**config.mk**
```make
export PLATFORM = asap7
export DESIGN_NAME = vga_dtg
export DESIGN_NICKNAME = d
export VERILOG_FILES = /design/src/rtl/vga_dtg.sv
export SDC_FILE = /design/constraint.sdc
export NUM_CORES = 1
export LEC_CHECK = 0
export ABC_AREA = 1
export BUFFER_PORTS_ARGS = -buffer_cell BUFx2_ASAP7_75t_R
export CAP_MARGIN = 20
export CORE_MARGIN = 1.2
export CORE_UTILIZATION = 53
export CORNER = WC
export DETAILED_ROUTE_END_ITERATION = 10
export GPL_TIMING_DRIVEN = 0
export PLACE_DENSITY = 0.87
export SLEW_MARGIN = 20
export SYNTH_ARGS = -nofsm -noshare
export SYNTH_HDL_FRONTEND = slang
export SYNTH_SLANG_ARGS = --single-unit
```
**constraint.sdc**
```tcl
# times in ps, capacitances in fF
create_clock -name clk -period 380 [get_ports clk]
set_clock_uncertainty 10 [all_clocks]
set_input_delay 95 -clock clk [delete_from_list [all_inputs] [get_ports clk]]
set_output_delay 95 -clock clk [all_outputs]
set_load 0.5 [all_outputs]
```
**src/rtl/vga_dtg.sv**
```systemverilog
// vga_dtg: VGA display timing generator with a pixel-rate enable, registered coordinates and syncs.
// Optional VGA_SYNC_DELAY_EN delays the syncs by SYNC_DELAY clocks so they line up with the compositor.
module vga_dtg #(
  parameter int CLK_DIV    = 4,
  parameter int H_ACTIVE   = 640,
  parameter int H_FP       = 16,
  parameter int H_SYNC     = 96,
  parameter int H_BP       = 48,
  parameter int V_ACTIVE   = 480,
  parameter int V_FP       = 10,
  parameter int V_SYNC     = 2,
  parameter int V_BP       = 33,
  parameter bit SYNC_POL   = 1'b0,
  parameter int SYNC_DELAY = 2
) (
  input  logic       clk,
  input  logic       reset,
  output logic [9:0] pix_row,
  output logic [9:0] pix_col,
  output logic       video_on,
  output logic       horiz_sync,
  output logic       vert_sync,
  output logic       pix_tick,
  output logic       frame_start
);
  localparam int H_TOTAL = H_ACTIVE + H_FP + H_SYNC + H_BP;
  localparam int V_TOTAL = V_ACTIVE + V_FP + V_SYNC + V_BP;
  localparam int DW = CLK_DIV > 1 ? $clog2(CLK_DIV) : 1;
  localparam logic [9:0] HS_LO = 10'(H_ACTIVE + H_FP);
  localparam logic [9:0] HS_HI = 10'(H_ACTIVE + H_FP + H_SYNC - 1);
  localparam logic [9:0] VS_LO = 10'(V_ACTIVE + V_FP);
  localparam logic [9:0] VS_HI = 10'(V_ACTIVE + V_FP + V_SYNC - 1);
  logic [DW-1:0] div_q, div_d;
  logic [9:0] h_q, h_d, v_q, v_d;
  logic [9:0] pix_row_q, pix_row_d, pix_col_q, pix_col_d;
  logic video_on_q, video_on_d, hs_q, hs_d, vs_q, vs_d;
  logic pix_tick_q, pix_tick_d, frame_start_q, frame_start_d;
  logic tick, h_end;
  always_comb begin
    tick = div_q == DW'(CLK_DIV - 1);
    h_end = h_q == 10'(H_TOTAL - 1);
    div_d = tick ? '0 : div_q + 1'b1;
    h_d = !tick ? h_q : h_end ? '0 : h_q + 1'b1;
    v_d = !(tick && h_end) ? v_q : (v_q == 10'(V_TOTAL - 1)) ? '0 : v_q + 1'b1;
    pix_row_d = v_q;
    pix_col_d = h_q;
    video_on_d = h_q < 10'(H_ACTIVE) && v_q < 10'(V_ACTIVE);
    hs_d = (h_q >= HS_LO && h_q <= HS_HI) ? SYNC_POL : ~SYNC_POL;
    vs_d = (v_q >= VS_LO && v_q <= VS_HI) ? SYNC_POL : ~SYNC_POL;
    pix_tick_d = tick;
    // first clk of (0,0) only, so the pulse is one clk wide regardless of CLK_DIV
    frame_start_d = h_q == '0 && v_q == '0 && div_q == '0;
  end
  always_ff @(posedge clk or posedge reset) begin
    if (reset) begin
      div_q <= '0;
      h_q <= '0;
      v_q <= '0;
      pix_row_q <= '0;
      pix_col_q <= '0;
      video_on_q <= 1'b0;
      hs_q <= ~SYNC_POL;
      vs_q <= ~SYNC_POL;
      pix_tick_q <= 1'b0;
      frame_start_q <= 1'b0;
    end else begin
      div_q <= div_d;
      h_q <= h_d;
      v_q <= v_d;
      pix_row_q <= pix_row_d;
      pix_col_q <= pix_col_d;
      video_on_q <= video_on_d;
      hs_q <= hs_d;
      vs_q <= vs_d;
      pix_tick_q <= pix_tick_d;
      frame_start_q <= frame_start_d;
    end
  end
`ifdef VGA_SYNC_DELAY_EN
  logic [SYNC_DELAY-1:0] hs_sr_q, hs_sr_d, vs_sr_q, vs_sr_d;
  always_comb begin
    hs_sr_d = SYNC_DELAY'({hs_sr_q, hs_q});
    vs_sr_d = SYNC_DELAY'({vs_sr_q, vs_q});
  end
  always_ff @(posedge clk or posedge reset) begin
    if (reset) begin
      hs_sr_q <= {SYNC_DELAY{~SYNC_POL}};
      vs_sr_q <= {SYNC_DELAY{~SYNC_POL}};
    end else begin
      hs_sr_q <= hs_sr_d;
      vs_sr_q <= vs_sr_d;
    end
  end
  assign horiz_sync = hs_sr_q[SYNC_DELAY-1];
  assign vert_sync = vs_sr_q[SYNC_DELAY-1];
`else
  assign horiz_sync = hs_q;
  assign vert_sync = vs_q;
`endif
  assign pix_row = pix_row_q;
  assign pix_col = pix_col_q;
  assign video_on = video_on_q;
  assign pix_tick = pix_tick_q;
  assign frame_start = frame_start_q;
endmodule

```
## Word-level counts from Yosys, hierarchy flattened

Index checks and enable logic that the tools add are counted.

- Register bits: 47
- Input port bits: 2
- Logic and storage cells: 36

- Magnitude comparators: 6
- Reduce and logical (&&, ||, !) cells: 9
- $add $sub $neg: 3
- Muxes and demuxes: 5
- Equality and inequality tests: 3

Operators with widths:

| cell | number |
|---|---|
| 10-bit by 1-bit adder with 10-bit output (second input constant) | 2 |
| 10-bit equality test (second input constant) | 2 |
| 10-bit zero test | 2 |
| 10-bit 2-to-1 mux | 2 |
| 10-bit >= comparator (second input constant) | 1 |
| 10-bit by 9-bit >= comparator with 1-bit output (second input constant) | 1 |
| 10-bit less-or-equal comparator (second input constant) | 1 |
| 10-bit by 9-bit less-or-equal comparator with 1-bit output (second input constant) | 1 |
| 10-bit less-than comparator (second input constant) | 1 |
| 10-bit by 9-bit less-than comparator with 1-bit output (second input constant) | 1 |
| 1-bit logical AND | 6 |
| 2-bit by 1-bit adder with 2-bit output (second input constant) | 1 |
| 2-bit equality test (second input constant) | 1 |
| 2-bit zero test | 1 |
| 1-bit 2-to-1 mux | 2 |
| 2-bit 2-to-1 mux | 1 |

## Logic depth before layout (Yosys ltp)

Gate-level depths: netlist of the first run.

- Word-level depth: 3
- Depth in mapped cells: 7
- Mapped depth without buffers: 7

## Worst setup path after synthesis of the first run

Ideal clock, no wire load.

- Kind: register to register
- From: register h_q[2]
- To: register v_q[0] (netlist: pix_row_d[0])
- Library setup time: 36.8 ps
- Slack: 25.2 ps
- Arrival: 308.1 ps
- Clock period less this slack: 354.8 ps
- Buffers on the path: 0
- Stages on the path, launching flop included: 7
- Cell sequence: DFFASRHQNx1 NOR2x2 NAND2x2 NOR2x2 AND3x2 NOR2x1 AOI21x1

- Cells in the longest elaborated chain, start to end: 2

Ends and longest elaborated chain:

| element | line | text |
|---|---|---|
| start: declaration | 34 | `logic [9:0] h_q, h_d, v_q, v_d;` |
| start signal: assignment | 57 | `h_q <= '0;` |
| start signal: assignment | 68 | `h_q <= h_d;` |
| 10-bit equality test | 41 | `h_end = h_q == 10'(H_TOTAL - 1);` |
| 1-bit logical AND | 44 | `v_d = !(tick && h_end) ? v_q : (v_q == 10'(V_TOTAL - 1)) ? '0 : v_q + 1'b1;` |
| end signal: assignment | 69 | `v_q <= v_d;` |
| end: declaration | 34 |  |

No other way between the ends.
A chain may end at the register's enable or synchronous reset.

## Worst setup path in the final report of the first run

- From: register h_q[7]
- To: register v_q[1] (netlist: pix_row_d[1])

The elaborated chain is that of the path after synthesis.

==> metrics.md, run 1 <==
| Metric | Value |
|---|---|
| Outcome | `finished, final reports clean` |
| Die Span Y | `10.2 µm` |
| Sequential share of power | `50.6%` |
| Vias in the first global route | `1795` |
| Crit path to | `pix_row_d[1]` |
| I/O pin count | `27` |
| DR WL/cell | `1.40 µm` |
| Final Net Count | `290` |
| Synth Area per Inst | `0.162 µm²` |
| Period utilization | `98.7%` |
| Arrival time at the worst endpoint | `421 ps` |
| Hold Crit Class | `in2async` |
| Max Fclk | `2.67 GHz` |
| Yosys top cell by area | `DFFASRHQNx1` |
| FF-to-FF setup slack | `5 ps` |
| Antenna Cells | `0` |
| Final hold vios | `0` |
| M4 WL | `49 µm` |
| RR Endpoint | `pix_row_d[1]` |
| Die extent in x | `10.2 µm` |
| Pre-CTS WS | `1.12 ps` |
| Power after layout | `0.000134 W` |
| Slew Viols, Final | `0` |
| Starting Density | `55.3%` |
| Placed cell area | `38.1 µm²` |
| Launch point of the critical path | `h_q[7]` |
| Placer congestion estimate | `0.532` |
| Total power per unit cell area | `3380 nW/µm²` |
| Final min period | `375 ps` |
| Full die area | `105 µm²` |
| Post-route ant nets | `0` |
| CTS Buf Count | `5` |
| Slew @ Worst Pin | `215 ps` |
| Design area | `39.6 µm²` |
| Net switching power | `0.0000400 W` |
| Maximum VDD drop | `0.00123 V` |
| TritonCTS clock tree | `done` |
| Worst Setup Slack, final | `4.94 ps` |
| Initial DRC Count | `34` |
| RSZ-0062 raised after global routing | `true` |
| Share of the synthesized area in the top cell type | `54.8%` |
| Clk Latency, worst-skew pair | `86 ps` |
| Startpoint Class | `flip-flop` |
| CTS root buf | `BUFx2` |
| Worst relative slew slack | `32.8%` |
| Vias/cell | `5.70` |
| Final setup viols | `0` |
| Initial DRT Pass Iterations | `2` |
| Wl on M2 | `156 µm` |
| Area of the core | `58.8 µm²` |
| Share of layout cells above drive strength 1 | `31.8%` |
| CTS clock-pin slew for the worst setup and hold paths | `68 ps` |
| #FFs+latches synth | `47` |
| Static leakage | `414 nW` |
| Core Rows | `28` |
| Worst Path Required | `426 ps` |
| Total negative slack | `0 ps` |
| M3 WL | `261 µm` |
| Largest net degree at the start of global routing | `48` |
| Port bufs | `26` |
| Syn Inst Count | `201` |
| Remaining Overflow, GRT | `0` |
| Area contributors post-synth | `DFFASRHQNx1 (55%), XOR2x2 (6.9%), OAI21x1 (6.1%), INVx1 (5.7%), AND4x1 (2.8%)` |
| Vias | `1965` |
| Worst R2R Start | `h_q[7]` |
| Cells on worst reg2reg path | `5` |
| Yosys warns | `1` |
| Crit Path Class | `reg2reg` |
| First-pass GRT wire length | `819 µm` |
| Clock power frac | `45.4%` |
| CTS Hold Bufs | `0` |
| Synthesized cell area | `32.5 µm²` |
| Gr usage total | `6.13%` |
| DPL Wire Length | `360 µm` |
| Synth-to-layout area growth | `21.7%` |
| Critical Path Sink Type | `flip-flop` |
| H-tree depth | `2` |
| # DRC | `0` |
| Maximum fanout along the worst path | `5` |
| Seq/Total Area, Yosys | `54.8%` |
| Comb power frac | `4.0%` |
| Internal Power | `0.0000932 W` |
| Clk sinks | `47` |
| Routed WL | `484 µm` |
| Maximum clock path buffer count | `2` |
| Post-synthesis cell type count | `25` |
| Sw Ratio | `29.9%` |
| MaxCap Viol Count | `0` |
==> registers in the layout, indices dropped and copies added, names as in the netlist <==
| name | count |
|---|---|
| vert_sync | 1 |
| pix_col | 10 |
| div_q | 2 |
| pix_row | 10 |
| h_q | 10 |
| horiz_sync | 1 |
| video_on | 1 |
| frame_start | 1 |
| pix_tick | 1 |
| pix_row_d | 10 |
==> worst min-delay path by stage <==
stage                   endpoint  slack, ps     start  cells past startpoint
floorplan               div_q[0]         72  div_q[0]                      0
CTS                       h_q[0]         44     reset                      2
finish              pix_row_d[7]         39     reset                      2
global route        pix_row_d[7]         41     reset                      2
detailed placement      div_q[0]         77  div_q[0]                      0
global placement        div_q[0]         76  div_q[0]                      0
==> cell usage after synthesis <==
master and n:
DFFASRHQNx1 47, INVx1 42, OAI21x1 17, XOR2x2 14
NAND2x1 10, AND4x1 9, INVx2 8, NOR2x1 6
AND2x2 5, NOR2x2 5, AND3x1 4, NAND2x2 4
NOR3x1 4, AO21x1 3, INVx3 3, NAND3x2 3
OA21x2 3, OR3x1 3, AOI21x1 2, BUFx2 2
NAND3x1 2, OR4x1 2, AND3x2 1, AND4x2 1
TIEHIx1 1
==> cells by family (layout without fill, tap and decap cells) <==
family	count (synthesis)	count (layout)	share of synthesized area (%)
AND/OR/NAND/NOR	59	59	21.4
buffers and inverters	55	97	8.21
flip-flops	47	47	54.8
AO/OA/AOI/OAI	25	25	8.57
XOR/XNOR	14	14	6.91
other	1	47	0.135
==> cell type report <==
type	count	area, µm²
Inverter	53	2.55
Timing Repair Buffer	34	2.48
Sequential cell	47	17.8
Clock inverter	1	0.0875
Fill cell	275	19.2
Tap cell	56	1.63
Multi-Input combinational cell	98	12.1
Tie cell	47	2.06
Clock buffer	7	0.714
Buffer	2	0.146
==> critical path, cell delays in order, from the launching register on <==
cell	delay, ps
DFFASRHQNx1	127
AND2x2	46
AND4x2	74
NAND2x2	32
NAND2x1	22
OA21x2	33
==> layer usage <==
layer  part of all wire [%]  vias up  global-route usage (%)
M7                        0        -                       0
M6                        0        0                       0
M5                      3.5        0                    2.48
M4                       10       22                    1.71
M3                       54      113                    12.9
M2                       32     1094                    12.8
M1                        -      736                       -
==> placed cells by master, fill, tap and decap left out, types with 5 or more instances in the layout <==
cell type / Yosys / final
NAND2x1: 10 / 10
NOR2x2: 5 / 5
NOR2x1: 6 / 6
AND4x1: 9 / 9
OAI21x1: 17 / 17
INVx2: 8 / 8
AND2x2: 5 / 5
DFFASRHQNx1: 47 / 47
BUFx2: 2 / 41
TIEHIx1: 1 / 47
INVx1: 42 / 41
XOR2x2: 14 / 14
==> what timing repair did <==
item | 4_1_cts | 5_1_grt
endpoints found under the setup margin | 7 | 11
pin swaps | 1 | 2
cloned | 0 | 0
setup buffers | 4 | 4
gates resized for setup | 0 | 1
==> stage by stage <==
stage	utilization (%)	cells	hold WS (ps)
2_1_floorplan	-	247	72.5
3_3_place_gp	64.7	329	76.3
3_5_place_dp	64.8	329	77.1
4_1_cts	66.6	341	44.1
5_1_grt	67.3	345	41.1
6_report	67.3	345	38.7
==> power groups by stage <==
stage               sequential (W)   clock, W  combinational, W
floorplan                0.0000700          0        0.00000452
global placement         0.0000700          0        0.00000504
detailed placement       0.0000700          0        0.00000514
CTS                      0.0000676  0.0000611        0.00000515
global route             0.0000676  0.0000637        0.00000585
finish                   0.0000676  0.0000607        0.00000529
No activity file was read; power rests on OpenSTA's default activity.
==> inputs of run 2 (changes only) <==
--- a/config.mk
+++ b/config.mk
@@ -14,6 +14,7 @@
 export DETAILED_ROUTE_END_ITERATION = 10
 export GPL_TIMING_DRIVEN = 0
 export PLACE_DENSITY = 0.87
+export RECOVER_POWER = 50
 export SLEW_MARGIN = 20
 export SYNTH_ARGS = -nofsm -noshare
 export SYNTH_HDL_FRONTEND = slang
==> run 2 against run 1 <==
- sequential share of layout area hardly changed
- final cell count stayed put
- non-clock buffer count stayed put
- sequential cell count unchanged
- worst hold slack did not move
- wire length is the same
- cell area barely moved
- critical endpoint unchanged
- largest cell class unchanged
- largest power group unchanged
- highest routed layer unchanged
==> metrics.md, run 2 (same netlist as run 1, synthesis figures left out) <==
| Metric | Value |
|---|---|
| Outcome | `finished, final reports clean (unchanged)` |
| Port bufs | `26 (unchanged)` |
| CTS root buf | `BUFx2 (unchanged)` |
| H-tree depth | `2 (unchanged)` |
| First-pass GRT wire length | `819 µm (unchanged)` |
| Die extent in x | `10.2 µm (unchanged)` |
| Power after layout | `0.000134 W (about the same)` |
| FF-to-FF setup slack | `6 ps (was 5 ps)` |
| Worst R2R Start | `h_q[8] (was h_q[7])` |
| Pre-CTS WS | `1.12 ps (unchanged)` |
| Internal Power | `0.0000932 W (unchanged)` |
| Crit Path Class | `reg2reg (unchanged)` |
| Arrival time at the worst endpoint | `419 ps (was 421 ps)` |
| Comb power frac | `4.0% (about the same)` |
| Launch point of the critical path | `h_q[8] (was h_q[7])` |
| Final hold vios | `0 (unchanged)` |
| TritonCTS clock tree | `done (unchanged)` |
| Top delay family on crit path | `simple AND/OR/NAND/NOR gates (unchanged)` |
| Worst relative slew slack | `32.8% (unchanged)` |
| DR WL/cell | `1.40 µm (unchanged)` |
| Clk Latency, worst-skew pair | `86 ps (about the same)` |
| RR Endpoint | `pix_row_d[1] (unchanged)` |
| Total power per unit cell area | `3380 nW/µm² (about the same)` |
| CTS Buf Count | `5 (unchanged)` |
| Startpoint Class | `flip-flop (unchanged)` |
| CTS Hold Bufs | `0 (unchanged)` |
| MaxCap Viol Count | `0 (unchanged)` |
| Clk sinks | `47 (unchanged)` |
| Maximum clock path buffer count | `2 (unchanged)` |
| Final Net Count | `290 (unchanged)` |
| Sequential share of power | `50.6% (about the same)` |
| Hold Crit Class | `in2async (unchanged)` |
| Final min period | `374 ps (was 375 ps)` |
| Worst path slowest cell | `DFFASRHQNx1 (unchanged)` |
| Final setup viols | `0 (unchanged)` |
| Cells on worst reg2reg path | `5 (unchanged)` |
| GRT M2 Usage | `12.8% (unchanged)` |
| Share of layout cells above drive strength 1 | `31.1% (was 31.8%)` |
| Slew Viols, Final | `0 (unchanged)` |
| Max Fclk | `2.68 GHz (was 2.67 GHz)` |
| M3 Use GR | `12.9% (unchanged)` |
| Fin Hold WS | `38.7 ps (unchanged)` |
| # DRC | `0 (unchanged)` |
| Post-route ant nets | `0 (unchanged)` |
| Worst Setup Slack, final | `6.36 ps (was 4.94 ps)` |
| I/O pin count | `27 (unchanged)` |
| Maximum fanout along the worst path | `5 (unchanged)` |
| Finished Layout Cells | `345 (unchanged)` |
| Core Rows | `28 (unchanged)` |
| Vias/cell | `5.70 (unchanged)` |
| Largest net degree at the start of global routing | `48 (unchanged)` |
| Bufs and invs on worst path | `0 (unchanged)` |
| Vias | `1965 (unchanged)` |
| Most frequent cells in the layout | `DFFASRHQNx1 (47), TIEHIx1 (47), INVx1 (43), BUFx2 (41), OAI21x1 (17) (was DFFASRHQNx1 (47), TIEHIx1 (47), INVx1 (41), BUFx2 (41), OAI21x1 (17))` |
| Full die area | `105 µm² (unchanged)` |
| Critical path's largest stage delay | `131 ps (was 127 ps)` |
| Initial DRC Count | `34 (unchanged)` |
| Die Span Y | `10.2 µm (unchanged)` |
| Vias in the first global route | `1795 (unchanged)` |
| Critical Path Sink Type | `flip-flop (unchanged)` |
| Placed cells | `329 (unchanged)` |
| Crit-path cells | `NOR2x2 > AND4x2 > NAND2x2 > NAND2x1 > OA21x2 (was AND2x2 > AND4x2 > NAND2x2 > NAND2x1 > OA21x2)` |
| Gr busiest metal | `M3 (unchanged)` |
| DPL Wire Length | `360 µm (unchanged)` |
| Placer congestion estimate | `0.532 (unchanged)` |
| Synth-to-layout area growth | `21.6% (was 21.7%)` |
| Starting Density | `55.3% (unchanged)` |
| Maximum VDD drop | `0.00123 V (about the same)` |
| Remaining Overflow, GRT | `0 (unchanged)` |
| Sw Ratio | `29.9% (about the same)` |
| Routed WL | `484 µm (unchanged)` |
| Static leakage | `412 nW (was 414 nW)` |
| Net switching power | `0.0000400 W (unchanged)` |
| Worst Path Required | `426 ps (about the same)` |
| Gr usage total | `6.13% (unchanged)` |
| Crit path to | `pix_row_d[1] (unchanged)` |
| Initial DRT Pass Iterations | `2 (unchanged)` |
| Critical Path Stages | `5 (unchanged)` |
| M4 Use GR | `1.71% (unchanged)` |
| RSZ-0062 raised after global routing | `true (unchanged)` |
| Period utilization | `98.3% (was 98.7%)` |
| Area of the core | `58.8 µm² (unchanged)` |
| Antenna Cells | `0 (unchanged)` |
| Clock power frac | `45.4% (about the same)` |
| CTS clock-pin slew for the worst setup and hold paths | `62 ps (was 68 ps)` |
| Slew @ Worst Pin | `215 ps (unchanged)` |
run 2: changes by cell type in the layout (fill, tap and decap cells not counted):
cell | previous run | this run
INVx1 | 41 | 43
INVx2 | 8 | 6
run 2: worst register-to-register path: stages, from the launching register on:
cell         delay, ps
DFFASRHQNx1        131
NOR2x2              35
AND4x2              83
NAND2x2             33
NAND2x1             22
OA21x2              33
run 2: layout make-up:
cell class / count / area [µm²]
plain buffers: 2 / 0.146
clock buffers: 7 / 0.714
clock inverters: 1 / 0.0875
fillers: 275 / 19.3
inverters: 53 / 2.52
multi-input cells: 98 / 12.1
flip-flops and latches: 47 / 17.8
well taps: 56 / 1.63
tie cells: 47 / 2.06
repair buffers: 34 / 2.48
run 2: what timing repair did:
item	in CTS	in global routing
endpoints found under the setup margin	7	11
gates resized for setup	0	1
endpoints found under the hold margin	0	0
setup buffers	4	4
pin swaps	1	2
run 2: per-layer routing:
layer  wire length (µm)  share of wire (%)
M2                  156                 32
M3                  261                 54
M4                   49                 10
M5                   17                3.5
M6                    0                  0
M7                    0                  0
run 2: how the worst min path moves through the flow:
| stage | startpoint | endpoint | slack [ps] | depth (start not counted) |
|---|---|---|---|---|
| 2_1_floorplan | div_q[0] | div_q[0] | 72 | 0 |
| 3_3_place_gp | div_q[0] | div_q[0] | 76 | 0 |
| 3_5_place_dp | div_q[0] | div_q[0] | 77 | 0 |
| 4_1_cts | reset | h_q[0] | 44 | 2 |
| 5_1_grt | reset | pix_row_d[7] | 41 | 2 |
| 6_report | reset | pix_row_d[7] | 39 | 2 |
run 2: stage by stage:
stage | TNS (ps) | util (%) | cell area [µm²]
floorplan | 0 | - | 34.5
global placement | 0 | 64.7 | 38.1
detailed placement | 0 | 64.8 | 38.1
CTS | 0 | 66.6 | 39.2
global route | -9.97 | 67.2 | 39.5
finish | 0 | 67.2 | 39.5
run 2: power groups by stage:
stage / clock [W] / combinational (W) / sequential [W]
3_5_place_dp: 0 / 0.00000514 / 0.0000700
2_1_floorplan: 0 / 0.00000452 / 0.0000700
6_report: 0.0000607 / 0.00000529 / 0.0000676
4_1_cts: 0.0000611 / 0.00000515 / 0.0000676
3_3_place_gp: 0 / 0.00000504 / 0.0000700
5_1_grt: 0.0000637 / 0.00000585 / 0.0000676
